==> src/rtl/alu_hw_gen_pkg.sv <==
// Shared types, constants and sizing helpers for the ALU hardware transaction generator.
package alu_hw_gen_pkg;

  typedef enum logic [2:0] {
    S_IDLE,
    S_GEN,
    S_SEND,
    S_DELAY,
    S_DONE
  } state_t;

  localparam logic [31:0] LFSR_MASK = 32'h8020_0003;
  localparam int OP_W   = 4;
  localparam int MOVI_W = 2;

  // Random bits consumed per transaction: IMM, MEM, REG_A, MOVI, OP.
  function automatic int calc_f(input int dw);
    return 3 * dw + MOVI_W + OP_W;
  endfunction

  // LFSR words needed to cover one transaction.
  function automatic int calc_k(input int dw);
    return (calc_f(dw) + 31) / 32;
  endfunction

endpackage

==> src/rtl/alu_lfsr32.sv <==
// 32-bit Galois LFSR; a zero seed is replaced by 1 so the register never locks up.
module alu_lfsr32
  import alu_hw_gen_pkg::*;
(
  input  logic        CLK,
  input  logic        RESET,
  input  logic        load,
  input  logic [31:0] load_val,
  input  logic        step,
  output logic [31:0] state_next
);

  logic [31:0] s;

  assign state_next = (s >> 1) ^ (s[0] ? LFSR_MASK : 32'h0);

  always_ff @(posedge CLK) begin
    if (RESET)     s <= 32'h1;
    else if (load) s <= (load_val == 32'h0) ? 32'h1 : load_val;
    else if (step) s <= state_next;
  end

endmodule

==> src/rtl/alu_hw_generator.sv <==
// Seeded pseudo-random ALU transaction generator with weighted inter-transaction delays.
// Optional statistics outputs are enabled with `define ALU_HW_GEN_STATS_EN.
module alu_hw_generator
  import alu_hw_gen_pkg::*;
#(
  parameter int DATA_WIDTH     = 8,
  parameter int BT_DELAY_EN_WT = 1,
  parameter int BT_DELAY_DI_WT = 10,
  parameter int BT_DELAY_LOW   = 1,
  parameter int BT_DELAY_HIGH  = 10
) (
  input  logic                  CLK,
  input  logic                  RESET,
  input  logic                  START,
  input  logic [31:0]           SEED,
  input  logic [31:0]           TRANS_COUNT,
  output logic                  BUSY,
  output logic                  DONE,
  output logic                  OUT_VLD,
  input  logic                  OUT_RDY,
  output logic [OP_W-1:0]       OUT_OP,
  output logic [MOVI_W-1:0]     OUT_MOVI,
  output logic [DATA_WIDTH-1:0] OUT_REG_A,
  output logic [DATA_WIDTH-1:0] OUT_MEM,
  output logic [DATA_WIDTH-1:0] OUT_IMM
`ifdef ALU_HW_GEN_STATS_EN
  ,
  output logic [15:0]           STAT_DELAYS,
  output logic [31:0]           STAT_DELAY_CYCLES
`endif
);

  localparam int F      = calc_f(DATA_WIDTH);
  localparam int K      = calc_k(DATA_WIDTH);
  localparam int GW     = (K > 1) ? $clog2(K) : 1;
  localparam int WSUM   = BT_DELAY_EN_WT + BT_DELAY_DI_WT;
  localparam int DRANGE = BT_DELAY_HIGH - BT_DELAY_LOW + 1;

  state_t          state, nxt;
  logic [31:0]     remaining;
  logic [GW-1:0]   gen_cnt;
  logic [7:0]      dly_cnt;
  logic [F-1:0]    fill;
  logic [31:0]     r;
  logic [31:0]     wt_mod;
  logic [15:0]     dly_mod;
  logic [7:0]      dly_val;
  logic            start_acc, hs, take_delay, enter_delay;

  assign start_acc = (state == S_IDLE) && START;
  assign hs        = (state == S_SEND) && OUT_RDY;

  alu_lfsr32 u_lfsr (
    .CLK        (CLK),
    .RESET      (RESET),
    .load       (start_acc),
    .load_val   (SEED),
    .step       ((state == S_GEN) || hs),
    .state_next (r)
  );

  // Delay decision uses the LFSR value produced by the handshake step.
  assign wt_mod      = r % 32'(WSUM);
  assign take_delay  = wt_mod < 32'(BT_DELAY_EN_WT);
  assign dly_mod     = r[31:16] % 16'(DRANGE);
  assign dly_val     = 8'(BT_DELAY_LOW) + dly_mod[7:0];
  assign enter_delay = hs && (nxt == S_DELAY);

  always_comb begin
    nxt = state;
    case (state)
      S_IDLE:  if (START) nxt = (TRANS_COUNT == 32'h0) ? S_DONE : S_GEN;
      S_GEN:   if (gen_cnt == GW'(K - 1)) nxt = S_SEND;
      S_SEND: begin
        if (OUT_RDY) begin
          if (remaining == 32'd1) nxt = S_DONE;
          else if (take_delay)    nxt = S_DELAY;
          else                    nxt = S_GEN;
        end
      end
      S_DELAY: if (dly_cnt == 8'd1) nxt = S_GEN;
      S_DONE:  nxt = S_IDLE;
      default: nxt = S_IDLE;
    endcase
  end

  always_ff @(posedge CLK) begin
    if (RESET) begin
      state     <= S_IDLE;
      remaining <= 32'h0;
      gen_cnt   <= '0;
      dly_cnt   <= 8'h0;
      fill      <= '0;
    end else begin
      state   <= nxt;
      gen_cnt <= (state == S_GEN) ? gen_cnt + GW'(1) : '0;
      if (start_acc)     remaining <= TRANS_COUNT;
      else if (hs)       remaining <= remaining - 32'd1;
      // Newest word lands in the low bits; older words shift up and fall off past F.
      if (state == S_GEN) fill <= F'({fill, r});
      if (enter_delay)             dly_cnt <= dly_val;
      else if (state == S_DELAY)   dly_cnt <= dly_cnt - 8'd1;
    end
  end

`ifdef ALU_HW_GEN_STATS_EN
  always_ff @(posedge CLK) begin
    if (RESET || start_acc) begin
      STAT_DELAYS       <= 16'h0;
      STAT_DELAY_CYCLES <= 32'h0;
    end else begin
      if (enter_delay && (STAT_DELAYS != 16'hFFFF))
        STAT_DELAYS <= STAT_DELAYS + 16'd1;
      if ((state == S_DELAY) && (STAT_DELAY_CYCLES != 32'hFFFF_FFFF))
        STAT_DELAY_CYCLES <= STAT_DELAY_CYCLES + 32'd1;
    end
  end
`endif

  assign BUSY      = (state == S_GEN) || (state == S_SEND) || (state == S_DELAY);
  assign DONE      = (state == S_DONE);
  assign OUT_VLD   = (state == S_SEND);
  assign OUT_IMM   = fill[DATA_WIDTH-1:0];
  assign OUT_MEM   = fill[2*DATA_WIDTH-1:DATA_WIDTH];
  assign OUT_REG_A = fill[3*DATA_WIDTH-1:2*DATA_WIDTH];
  assign OUT_MOVI  = fill[3*DATA_WIDTH+MOVI_W-1:3*DATA_WIDTH];
  assign OUT_OP    = fill[F-1:3*DATA_WIDTH+MOVI_W];

endmodule

==> config.mk <==
export PLATFORM = ihp-sg13g2
export DESIGN_NAME = alu_hw_generator
export DESIGN_NICKNAME = d
export VERILOG_FILES = /design/src/rtl/alu_hw_gen_pkg.sv /design/src/rtl/alu_lfsr32.sv /design/src/rtl/alu_hw_generator.sv
export SDC_FILE = /design/constraint.sdc
export NUM_CORES = 1
export LEC_CHECK = 0
export BUFFER_PORTS_ARGS = -buffer_cell sg13g2_buf_4
export CAP_MARGIN = 20
export CORE_MARGIN = 20
export CORE_UTILIZATION = 30
export DETAILED_ROUTE_END_ITERATION = 10
export PLACE_DENSITY = 0.52
export SYNTH_ARGS = -nofsm -noshare
export SYNTH_HDL_FRONTEND = slang
export SYNTH_SLANG_ARGS = --single-unit
==> constraint.sdc <==
create_clock -name CLK -period 11.1 [get_ports CLK]
set_input_delay 1.665 -clock CLK [delete_from_list [all_inputs] [get_ports CLK]]
set_output_delay 1.665 -clock CLK [all_outputs]
set_load 0.05 [all_outputs]
==> impl_summary.md, run 1 <==
Critical path
The startpoint-to-endpoint class of the critical path is reg -> reg. Counting stages on the worst path, the most repeated cell is buf_1. The standard cell with the maximum stage delay on the critical path is a221oi_1. On the critical path the largest part of the delay comes from compound AO/OA/AOI/OAI gates. For the worst setup path, the data required time is 11.20 ns.

The largest stage delay on the critical path is 0.33 ns. The highest fanout seen on the critical path is 8. The critical path arrival is 10.46 ns. The number of buffer and inverter stages on the critical path is 12. STA classifies the critical path endpoint as a register. The worst setup path is launched from a register.

Logic synthesis
Ranked by instance count, the synthesized netlist is headed by nand2_1 (268), a21oi_1 (249), nor2_1 (196), o21ai_1 (164), buf_1 (131). After synthesis, the mean cell area works out to 12.1 um2. Sequential cells were found to cover 18.8% of the synthesized design area. The number of different library cells used by synthesis comes to 46. The most repeated cell in the gate-level netlist after synthesis is nand2_1.

Synthesis produced a netlist whose cell count is 2269. In this run the biggest area consumer among cell types represents 18.8% of the synthesized area. The combined area of all synthesized cells is 27600 um2. The most used flip-flop cell after synthesis is dfrbpq_1. Counting flops and latches in the post-synthesis netlist gives 106.

The synthesized design spends more area on one cell type than any other, namely dfrbpq_1. Ranked by total cell area, the synthesized netlist is headed by dfrbpq_1 (19%), a21oi_1 (8.2%), nand2_1 (7.1%). For this run, the number of Yosys warnings is 1.

Clock tree
For this design, the CTS-stage hold fixing added 0 buffers. The number of buffers created by CTS is 17. In this run the deepest clock path goes through 2 buffers. TritonCTS built the clock tree.

For the worst-skew pair, the clock arrives at the later sink with an insertion delay of 0.23 ns. The cell at the root of the clock tree is buf_16. Clock-pin slew was measured on the worst setup and hold paths at 0.03 ns. The H-tree generated during clock tree synthesis spans 4 levels. For this design, the sink count on the clock tree is 106.

Run
The number of violations of the max-capacitance limit is 0.

Timing
The final critical path time including I/O delays and setup is 10.37 ns. The final hold slack is 0.292 ns. Setup violations remaining at the end of the flow were counted as 0. For the pin with the worst max-slew slack, the measured transition is 0.626 ns. The number of max-fanout violations in the final report was 1. Dividing the final minimum period by the clock period gives 93.4%. The worst-case headroom to the max-slew limit is 75.1%. Derived from the worst setup path, the maximum achievable clock frequency is 0.0965 GHz. The final hold violation count is 0. The number of max-slew violations in the final report came to 0.

The worst clock skew on the final layout is 0.00927 ns.

GRT
The initial antenna violation count is 0. The via count of the first global-routing pass is 16000. The pin count of the biggest net entering global routing is 17. The wire length of the first global-routing pass is 105000 um. Global routing used 7.29% of the available tracks across all layers. The total global routing overflow is 0.

Place
Summed over all nets, the half-perimeter wirelength after detailed placement is 54300 um. The count of buffers added on input and output ports is 100. The final weighted congestion of routability-driven global placement is 0.519.

Routing
The overall via count from detail_route is 16600. The average via count per standard cell is 6.83. The post-detailed-route DRC marker count is 0. The routed wire length is 67300 um. The first routing iteration left 1205 violations. The number of nets still failing antenna checks after routing is 0. The routed length per placed instance is 27.7 um.

The first-pass iteration count of the detailed router is 5.

Die
From left edge to right edge, the die measures 343 um. Pin placement for this block handled 101 I/O pins. The die area is 118000 um2.

The area of the placeable core is 90400 um2. For this configuration, the core starts out at a cell density of 30.5%. The floorplan has 79 rows.

Measured along the y axis, the die boundary spans 343 um. The flow inserted 0 tap cells.

Worst hold path
The type of the worst min-delay path is reg -> reg.

Final layout
In the final layout, the multi-input gates occupy 17800 um2. The area added between synthesis and finish is 3.11%. The filler cell count is 6267. The layout net count is 2496. Of the cells placed in the final design, the portion with a size suffix greater than 1 is 11.4%.

The footprint of the flip-flops and latches is 5190 um2. The number of inserted diodes is 0.

Status
The flow ran to the end, but the final reports show violations. The checks that failed: fanout limit.
==> kinds of logic after synthesis <==
| logic type | share of synthesized area (%) |
|---|---|
| muxes | 3.21 |
| AOI/OAI and AO/OA | 24.5 |
| DFF | 18.8 |
| and+or+nand+nor | 35.0 |
| buffers and inverters | 16.5 |
| xor gates and xnor gates | 1.90 |
| other | 0.0263 |
==> path summary, 6_finish.rpt <==
path	slack, ns	cells after the start	from	end
setup / recovery	0.73	65	u_lfsr.s[30]	dly_cnt[3]
setup reg to reg	0.73	65	u_lfsr.s[30]	dly_cnt[3]
hold / removal	0.29	1	gen_cnt	gen_cnt
hold reg to reg	0.29	1	gen_cnt	gen_cnt
==> metrics by stage <==
stage	area [um2]	worst slack (ns)	cells	utilization, %	setup TNS (ns)
3_5_place_dp	27000	0.327	2345	29.9	0
5_1_grt	28400	-0.0475	2432	31.4	-0.169
2_1_floorplan	28300	2.20	2374	-	0
6_report	28400	0.733	2432	31.4	0
4_1_cts	27800	0.194	2368	30.8	0
3_3_place_gp	27000	0.397	2345	29.9	0
==> metal layers <==
layer	wire [um]	share of wire [%]	track usage [%]
Metal2	33300	49	17.7
Metal3	30500	45	11.9
Metal4	3470	5.2	0.0937
Metal5	91	0.14	0
==> registers in the layout, summed over array words and instances (netlist names) <==
register	cells
remaining	32
u_lfsr.s	32
gen_cnt	1
fill	30
state	3
dly_cnt	8
==> what timing repair did <==
item | in CTS | in global routing
resized for setup | 0 | 21
setup endpoints to repair | 0 | 9
setup buffers | 0 | 64
==> final cells by class <==
class                   instances  area share, %
clock buffers                  17           2.71
clock inverters                 6          0.115
inverters                      51           1.05
multi-input cells            1774           62.8
flip-flops and latches        106           18.3
tie cells                     106           2.71
repair buffers                372           12.3
==> layout by cell type, fill, tap and decap left out, types with 59 or more instances in the layout <==
| master | count |
|---|---|
| o21ai_1 | 164 |
| buf_1 | 244 |
| nor2_1 | 195 |
| tiehi | 106 |
| nand2_1 | 266 |
| nand3_1 | 113 |
| nor3_1 | 80 |
| dfrbpq_1 | 106 |
| buf_4 | 101 |
| a21oi_1 | 248 |
| a221oi_1 | 81 |
| a21o_1 | 59 |
Power of run 1 is left out: the tool's default activity adds up to more than one toggle a clock period on the data nets, which glitch-free logic cannot reach.
==> inputs of run 2 (changes only) <==
- PLACE_DENSITY: 0.52 -> 0.54
- clock period: 11.1 -> 9.1 ns (I/O delays scaled with it)
==> impl_summary.md, run 2 (synthesis gave the netlist of run 1 again) <==
Critical path
The startpoint-to-endpoint class of the critical path is reg -> reg. The worst setup path is captured at a register. The library cell appearing most often on the critical path is buf_1.

The largest stage delay on the critical path is 0.29 ns. STA classifies the critical path startpoint as a register. Along the worst path, the maximum fanout reaches 8. STA puts the critical path data required time at 9.20 ns. The standard cell with the maximum stage delay on the critical path is a221oi_1. At the worst endpoint, the arrival time is 9.60 ns.

Die
The core region is 90400 um2. The die covers 118000 um2. The row count is 79.

Tap insertion was completed with 0 tapcells. The die outline width is 343 um. The top-level I/O count is 101.

The starting utilization of the core area is 30.5%. From bottom edge to top edge, the die measures 343 um.

Place
The final weighted congestion of routability-driven global placement is 0.526. The total half-perimeter wirelength after legalization and detailed placement is 57900 um. The count of buffers added on input and output ports is 100.

The placed standard-cell area is 30600 um2.

Timing
The total setup violations reported at the end of the flow is 9. The final hold violation count is 0. The actual slew at the worst max-slew pin is 0.517 ns. The maximum achievable frequency is 0.105 GHz. After layout, the worst setup slack is -0.396 ns. Setup repair after global routing could not meet its margin everywhere. The final hold slack is 0.295 ns.

The number of max-slew violations in the final report is 0. The worst-case headroom to the max-slew limit is 79.4%. The final critical path takes up 104% of the cycle.

The worst clock skew on the final layout is 0.00779 ns. The post-route setup TNS is -3.37 ns. The number of max-fanout violations in the final report is 1. Subtracting the final worst setup slack from the clock period gives 9.50 ns.

GRT
The initial antenna violation count is 0. The global-route usage over all layers is 7.90%. The first global-routing pass estimated 113000 um of wire. The via count of the first global-routing pass is 18000. The total global routing overflow is 0. The pin count of the biggest net entering global routing is 17.

Final layout
The area of all placed cells without fillers is 33200 um2. In the final layout, the registers with the most flip-flops are remaining (32), u_lfsr.s (32), fill (30). The area added between synthesis and finish is 20.6%. The number of antenna diodes in the final layout is 0. The fraction of layout cells with a size suffix above 1 is 15.0%. The top cell types in the final layout, fill and taps aside, are buf_1 (689), nand2_1 (255), a21oi_1 (234).

The net count of the finished layout is 3053. The library cell used most frequently in the layout, excluding fill and tap cells, is buf_1.

Routing
The average via count per standard cell is 6.22. For this block, the initial DRC count from the detailed router was 1078. The number of nets still failing antenna checks after routing is 0. Detailed routing placed a total of 3510 um of wire on Metal4. The routed wire length is 72900 um. The overall via count from detail_route is 18600. The top layer used by detailed routing is Metal4. The first-pass iteration count of the detailed router is 5. The amount of wire on Metal3 after detailed routing is 32700 um.

The post-detailed-route DRC marker count is 0. The Metal2 wire length is 36700 um. The routed length per placed instance is 24.4 um.

Clock tree
In this run, CTS created clock tree buffers numbering 17. For this design, the sink count on the clock tree is 106. The H-tree was split into 4 levels. Counting along the longest clock path gives a buffer depth of 2.

The root buffer cell chosen for the clock tree is buf_16. Clock-pin slew was measured on the worst setup and hold paths at 0.03 ns. Clock latency on the worst-skew pair, taken at its later pin, is 0.24 ns. The TritonCTS clock tree is built. Hold repair after CTS inserted 0 buffers.

Status
The flow ran to the end, but the final reports show violations. The final reports fail on fanout limit, setup timing.

Worst hold path
The type of the worst min-delay path is reg -> reg.

Run
The number of violations of the max-capacitance limit is 0.
[run 2: cell count changes in the layout (fill, tap and decap cells not counted), moves of 7 or more]
cell     delta
buf_1     +445
a21oi_1    -14
nor3_2      +7
and2_2      +8
nand2_2    +11
buf_4      +12
and2_1      -8
nor3_1      -7
buf_2      +83
buf_8      +17
a21oi_2    +14
nand2_1    -11
[run 2: area by class of cell]
cell class | instances | area [um2]
tie cells | 106 | 769
inverters | 51 | 299
clock inverters | 6 | 32.7
repair buffers | 929 | 8050
fillers | 6109 | 57200
flip-flops and latches | 106 | 5200
clock buffers | 17 | 771
multi-input cells | 1774 | 18100
[run 2: path summary, 6_finish.rpt]
kind           startpoint         end  slack [ns]  cells past startpoint
min reg2reg       gen_cnt     gen_cnt        0.30                      1
max          u_lfsr.s[27]  dly_cnt[0]       -0.40                     76
max reg2reg  u_lfsr.s[27]  dly_cnt[0]       -0.40                     76
min               gen_cnt     gen_cnt        0.30                      1
[run 2: per-stage QoR]
step / util, % / instances / setup WS (ns)
floorplan: - / 2374 / 0.203
global placement: 33.8 / 2790 / -0.419
detailed placement: 33.8 / 2790 / -0.418
CTS: 36.0 / 2922 / 0.00115
global route: 36.7 / 2989 / -0.991
finish: 36.7 / 2989 / -0.396
[run 2: worst max-delay path, delay by kind of cell, from the launching register on]
family / cells / cell delay (ns)
flip-flops: 1 / 0.20
multiplexers: 3 / 0.46
AND/OR/NAND/NOR: 17 / 2.10
buffers and inverters: 24 / 2.41
AO/OA/AOI/OAI: 32 / 4.20
[run 2: metal layers]
layer,up-vias,global-route usage [%]
Metal3,635,12.9
Metal2,8548,19.2
Metal5,-,0
Metal1,9402,-
Metal4,0,0.166
[run 2: repair_timing]
item / in CTS / in global routing
setup endpoints to repair: 9 / 9
setup buffers: 111 / 69
pin swaps: 125 / 101
cloned: 0 / 0
resized for setup: 84 / 44
Power of run 2 is left out for the same reason.
==> inputs of run 3 (changes only) <==
==> constraint.sdc (replaced) <==
create_clock -name CLK -period 9.1 [get_ports CLK]
set_input_delay 0.455 -clock CLK [delete_from_list [all_inputs] [get_ports CLK]]
set_output_delay 0.455 -clock CLK [all_outputs]
set_load 0.005 [all_outputs]
==> impl_summary.md, run 3 (synthesis gave the netlist of run 1 again) <==
Status
The flow ran to the end, but the final reports show violations. The checks that failed: fanout limit, setup timing.

Die
The overall die height is 343 um. From left edge to right edge, the die measures 343 um. In this run the count of I/O pins placed on the die edge is 101. During tapcell insertion the tool placed 0 well taps. The starting utilization of the core area is 30.5%.

The row count is 79. The die area is 118000 um2. The area of the placeable core is 90400 um2.

Worst hold path
The worst hold path depth is 1. The tightest min-delay check is of the reg -> reg type.

Routing
The overall via count from detail_route is 18400. The amount of wire on Metal3 after detailed routing is 32500 um. For this block, the routed nets add up to 72400 um of wire. The average via count per standard cell is 6.27. The routed design uses 3730 um of Metal4 wire. The first-pass iteration count of the detailed router is 5. The Metal2 wire length is 36100 um.

The post-detailed-route DRC marker count is 0. The number of nets still failing antenna checks after routing is 0. The routed length per placed instance is 24.6 um. The first routing iteration left 1224 violations.

Timing
The final hold slack is 0.296 ns. The number of max-slew violations in the final report came to 0. Across the routed clock network, the largest skew measured is 0.00954 ns. The final critical-path share of the clock period is 103%. The final worst-path setup slack is -0.252 ns. Setup repair after global routing could not meet its margin everywhere.

The number of max-fanout violations in the final report is 1. The final critical path time including I/O delays and setup is 9.35 ns. The maximum achievable frequency is 0.107 GHz. The final hold violation count is 0. The actual slew at the worst max-slew pin is 0.552 ns. The worst pin sits at a relative slew slack of 78.0%.

The total setup violations reported at the end of the flow is 9.

Clock tree
Counting along the longest clock path gives a buffer depth of 2. After clock tree synthesis, the clock-pin slew on the worst setup and hold paths is 0.03 ns. The source-to-sink clock delay at the later pin of the worst-skew pair is 0.24 ns. TritonCTS built the clock tree. The count of hold-fix buffers inserted at cts is 0. The number of buffers created by CTS is 17. The H-tree was split into 4 levels. The number of clock sinks is 106. The cell at the root of the clock tree is buf_16.

Critical path
The highest fanout seen on the critical path is 8. The worst setup path is of the reg -> reg kind. The largest individual stage delay along the critical path comes from the cell or3_1. The critical path arrival is 9.45 ns. The data required time at the worst endpoint is 9.20 ns. The worst reg2reg path depth is 70.

The library cell appearing most often on the critical path is o21ai_1. The startpoint type of the worst setup path is a register. The largest stage delay on the critical path is 0.25 ns. The worst setup path is captured at a register.

Final layout
Cells with a size suffix above 1 make up 15.8% of the layout. Across the whole layout, storage elements account for 5200 um2. The most common cell after layout, fill and taps aside is buf_1. Compared with the post-synthesis result, the final layout area differs by 19.5%. The number of inserted diodes is 0. In the final layout, the registers with the most flip-flops are remaining (32), u_lfsr.s (32), fill (30). After the last flow step, the layout net total stands at 3004. The library cells used most frequently in the layout, excluding fill and tap cells, are buf_1 (628), nand2_1 (257), a21oi_1 (236). The multi-input combinational cells in the finished layout cover a total of 18100 um2. The layout has 6176 filler cells.

Place
After legalization and detailed placement, the total HPWL measured 57700 um. The count of port buffers added during placement is 100. The congestion estimate from routability-driven global placement came to 0.526.

GRT
After global routing the overflow that remains totals 0. The initial antenna violation count came to 0. The via count of the first global-routing pass is 17800. The pin count of the biggest net entering global routing is 17.

The first global-routing pass estimated 112000 um of wire. The global-route usage over all layers is 7.79%.

Run
The number of violations of the max-capacitance limit is 0.
[run 3: worst max-delay path: cells and delay by family (launching register included)]
kind,cells,cell delay (ns)
AOI/OAI and AO/OA,30,3.65
xor gates and xnor gates,1,0.10
buffers and inverters,18,2.08
DFF,1,0.24
muxes,3,0.58
and+or+nand+nor,18,2.54
[run 3: metrics by stage]
stage          instances  utilization [%]  cell area, um2  setup WS, ns  TNS (ns)
6_report            2940             36.4           32900        -0.252     -2.11
5_1_grt             2940             36.4           32900        -0.924     -7.98
4_1_cts             2850             35.2           31800      0.000292         0
3_5_place_dp        2769             33.6           30400        -0.373     -3.21
3_3_place_gp        2769             33.6           30400        -0.334     -2.62
2_1_floorplan       2374                -           28300         0.203         0
[run 3: layout make-up]
| type | instances | share of cell area, % |
|---|---|---|
| repair buffers | 880 | 23.5 |
| inverters | 51 | 0.909 |
| clock inverters | 6 | 0.0992 |
| flip-flops and latches | 106 | 15.8 |
| tie cells | 106 | 2.34 |
| clock buffers | 17 | 2.34 |
| multi-input cells | 1774 | 55.0 |
[run 3: path summary, 6_finish.rpt]
| check | start | endpoint | slack [ns] |
|---|---|---|---|
| max | u_lfsr.s[31] | dly_cnt[0] | -0.25 |
| max reg2reg | u_lfsr.s[31] | dly_cnt[0] | -0.25 |
| min | gen_cnt | gen_cnt | 0.30 |
| min reg2reg | gen_cnt | gen_cnt | 0.30 |
[run 3: layer usage]
layer | track usage [%] | share of wire (%) | vias up
Metal4 | 0.220 | 5.2 | 5
Metal1 | - | - | 9297
Metal2 | 18.5 | 50 | 8515
Metal3 | 12.9 | 45 | 627
Metal5 | 0 | 0.039 | -
[run 3: repair_timing]
action / 4_1_cts / 5_1_grt
pin swaps: 74 / 98
setup buffers: 58 / 90
gates resized for setup: 41 / 105
setup endpoints to repair: 9 / 9
Power of run 3 is left out for the same reason.
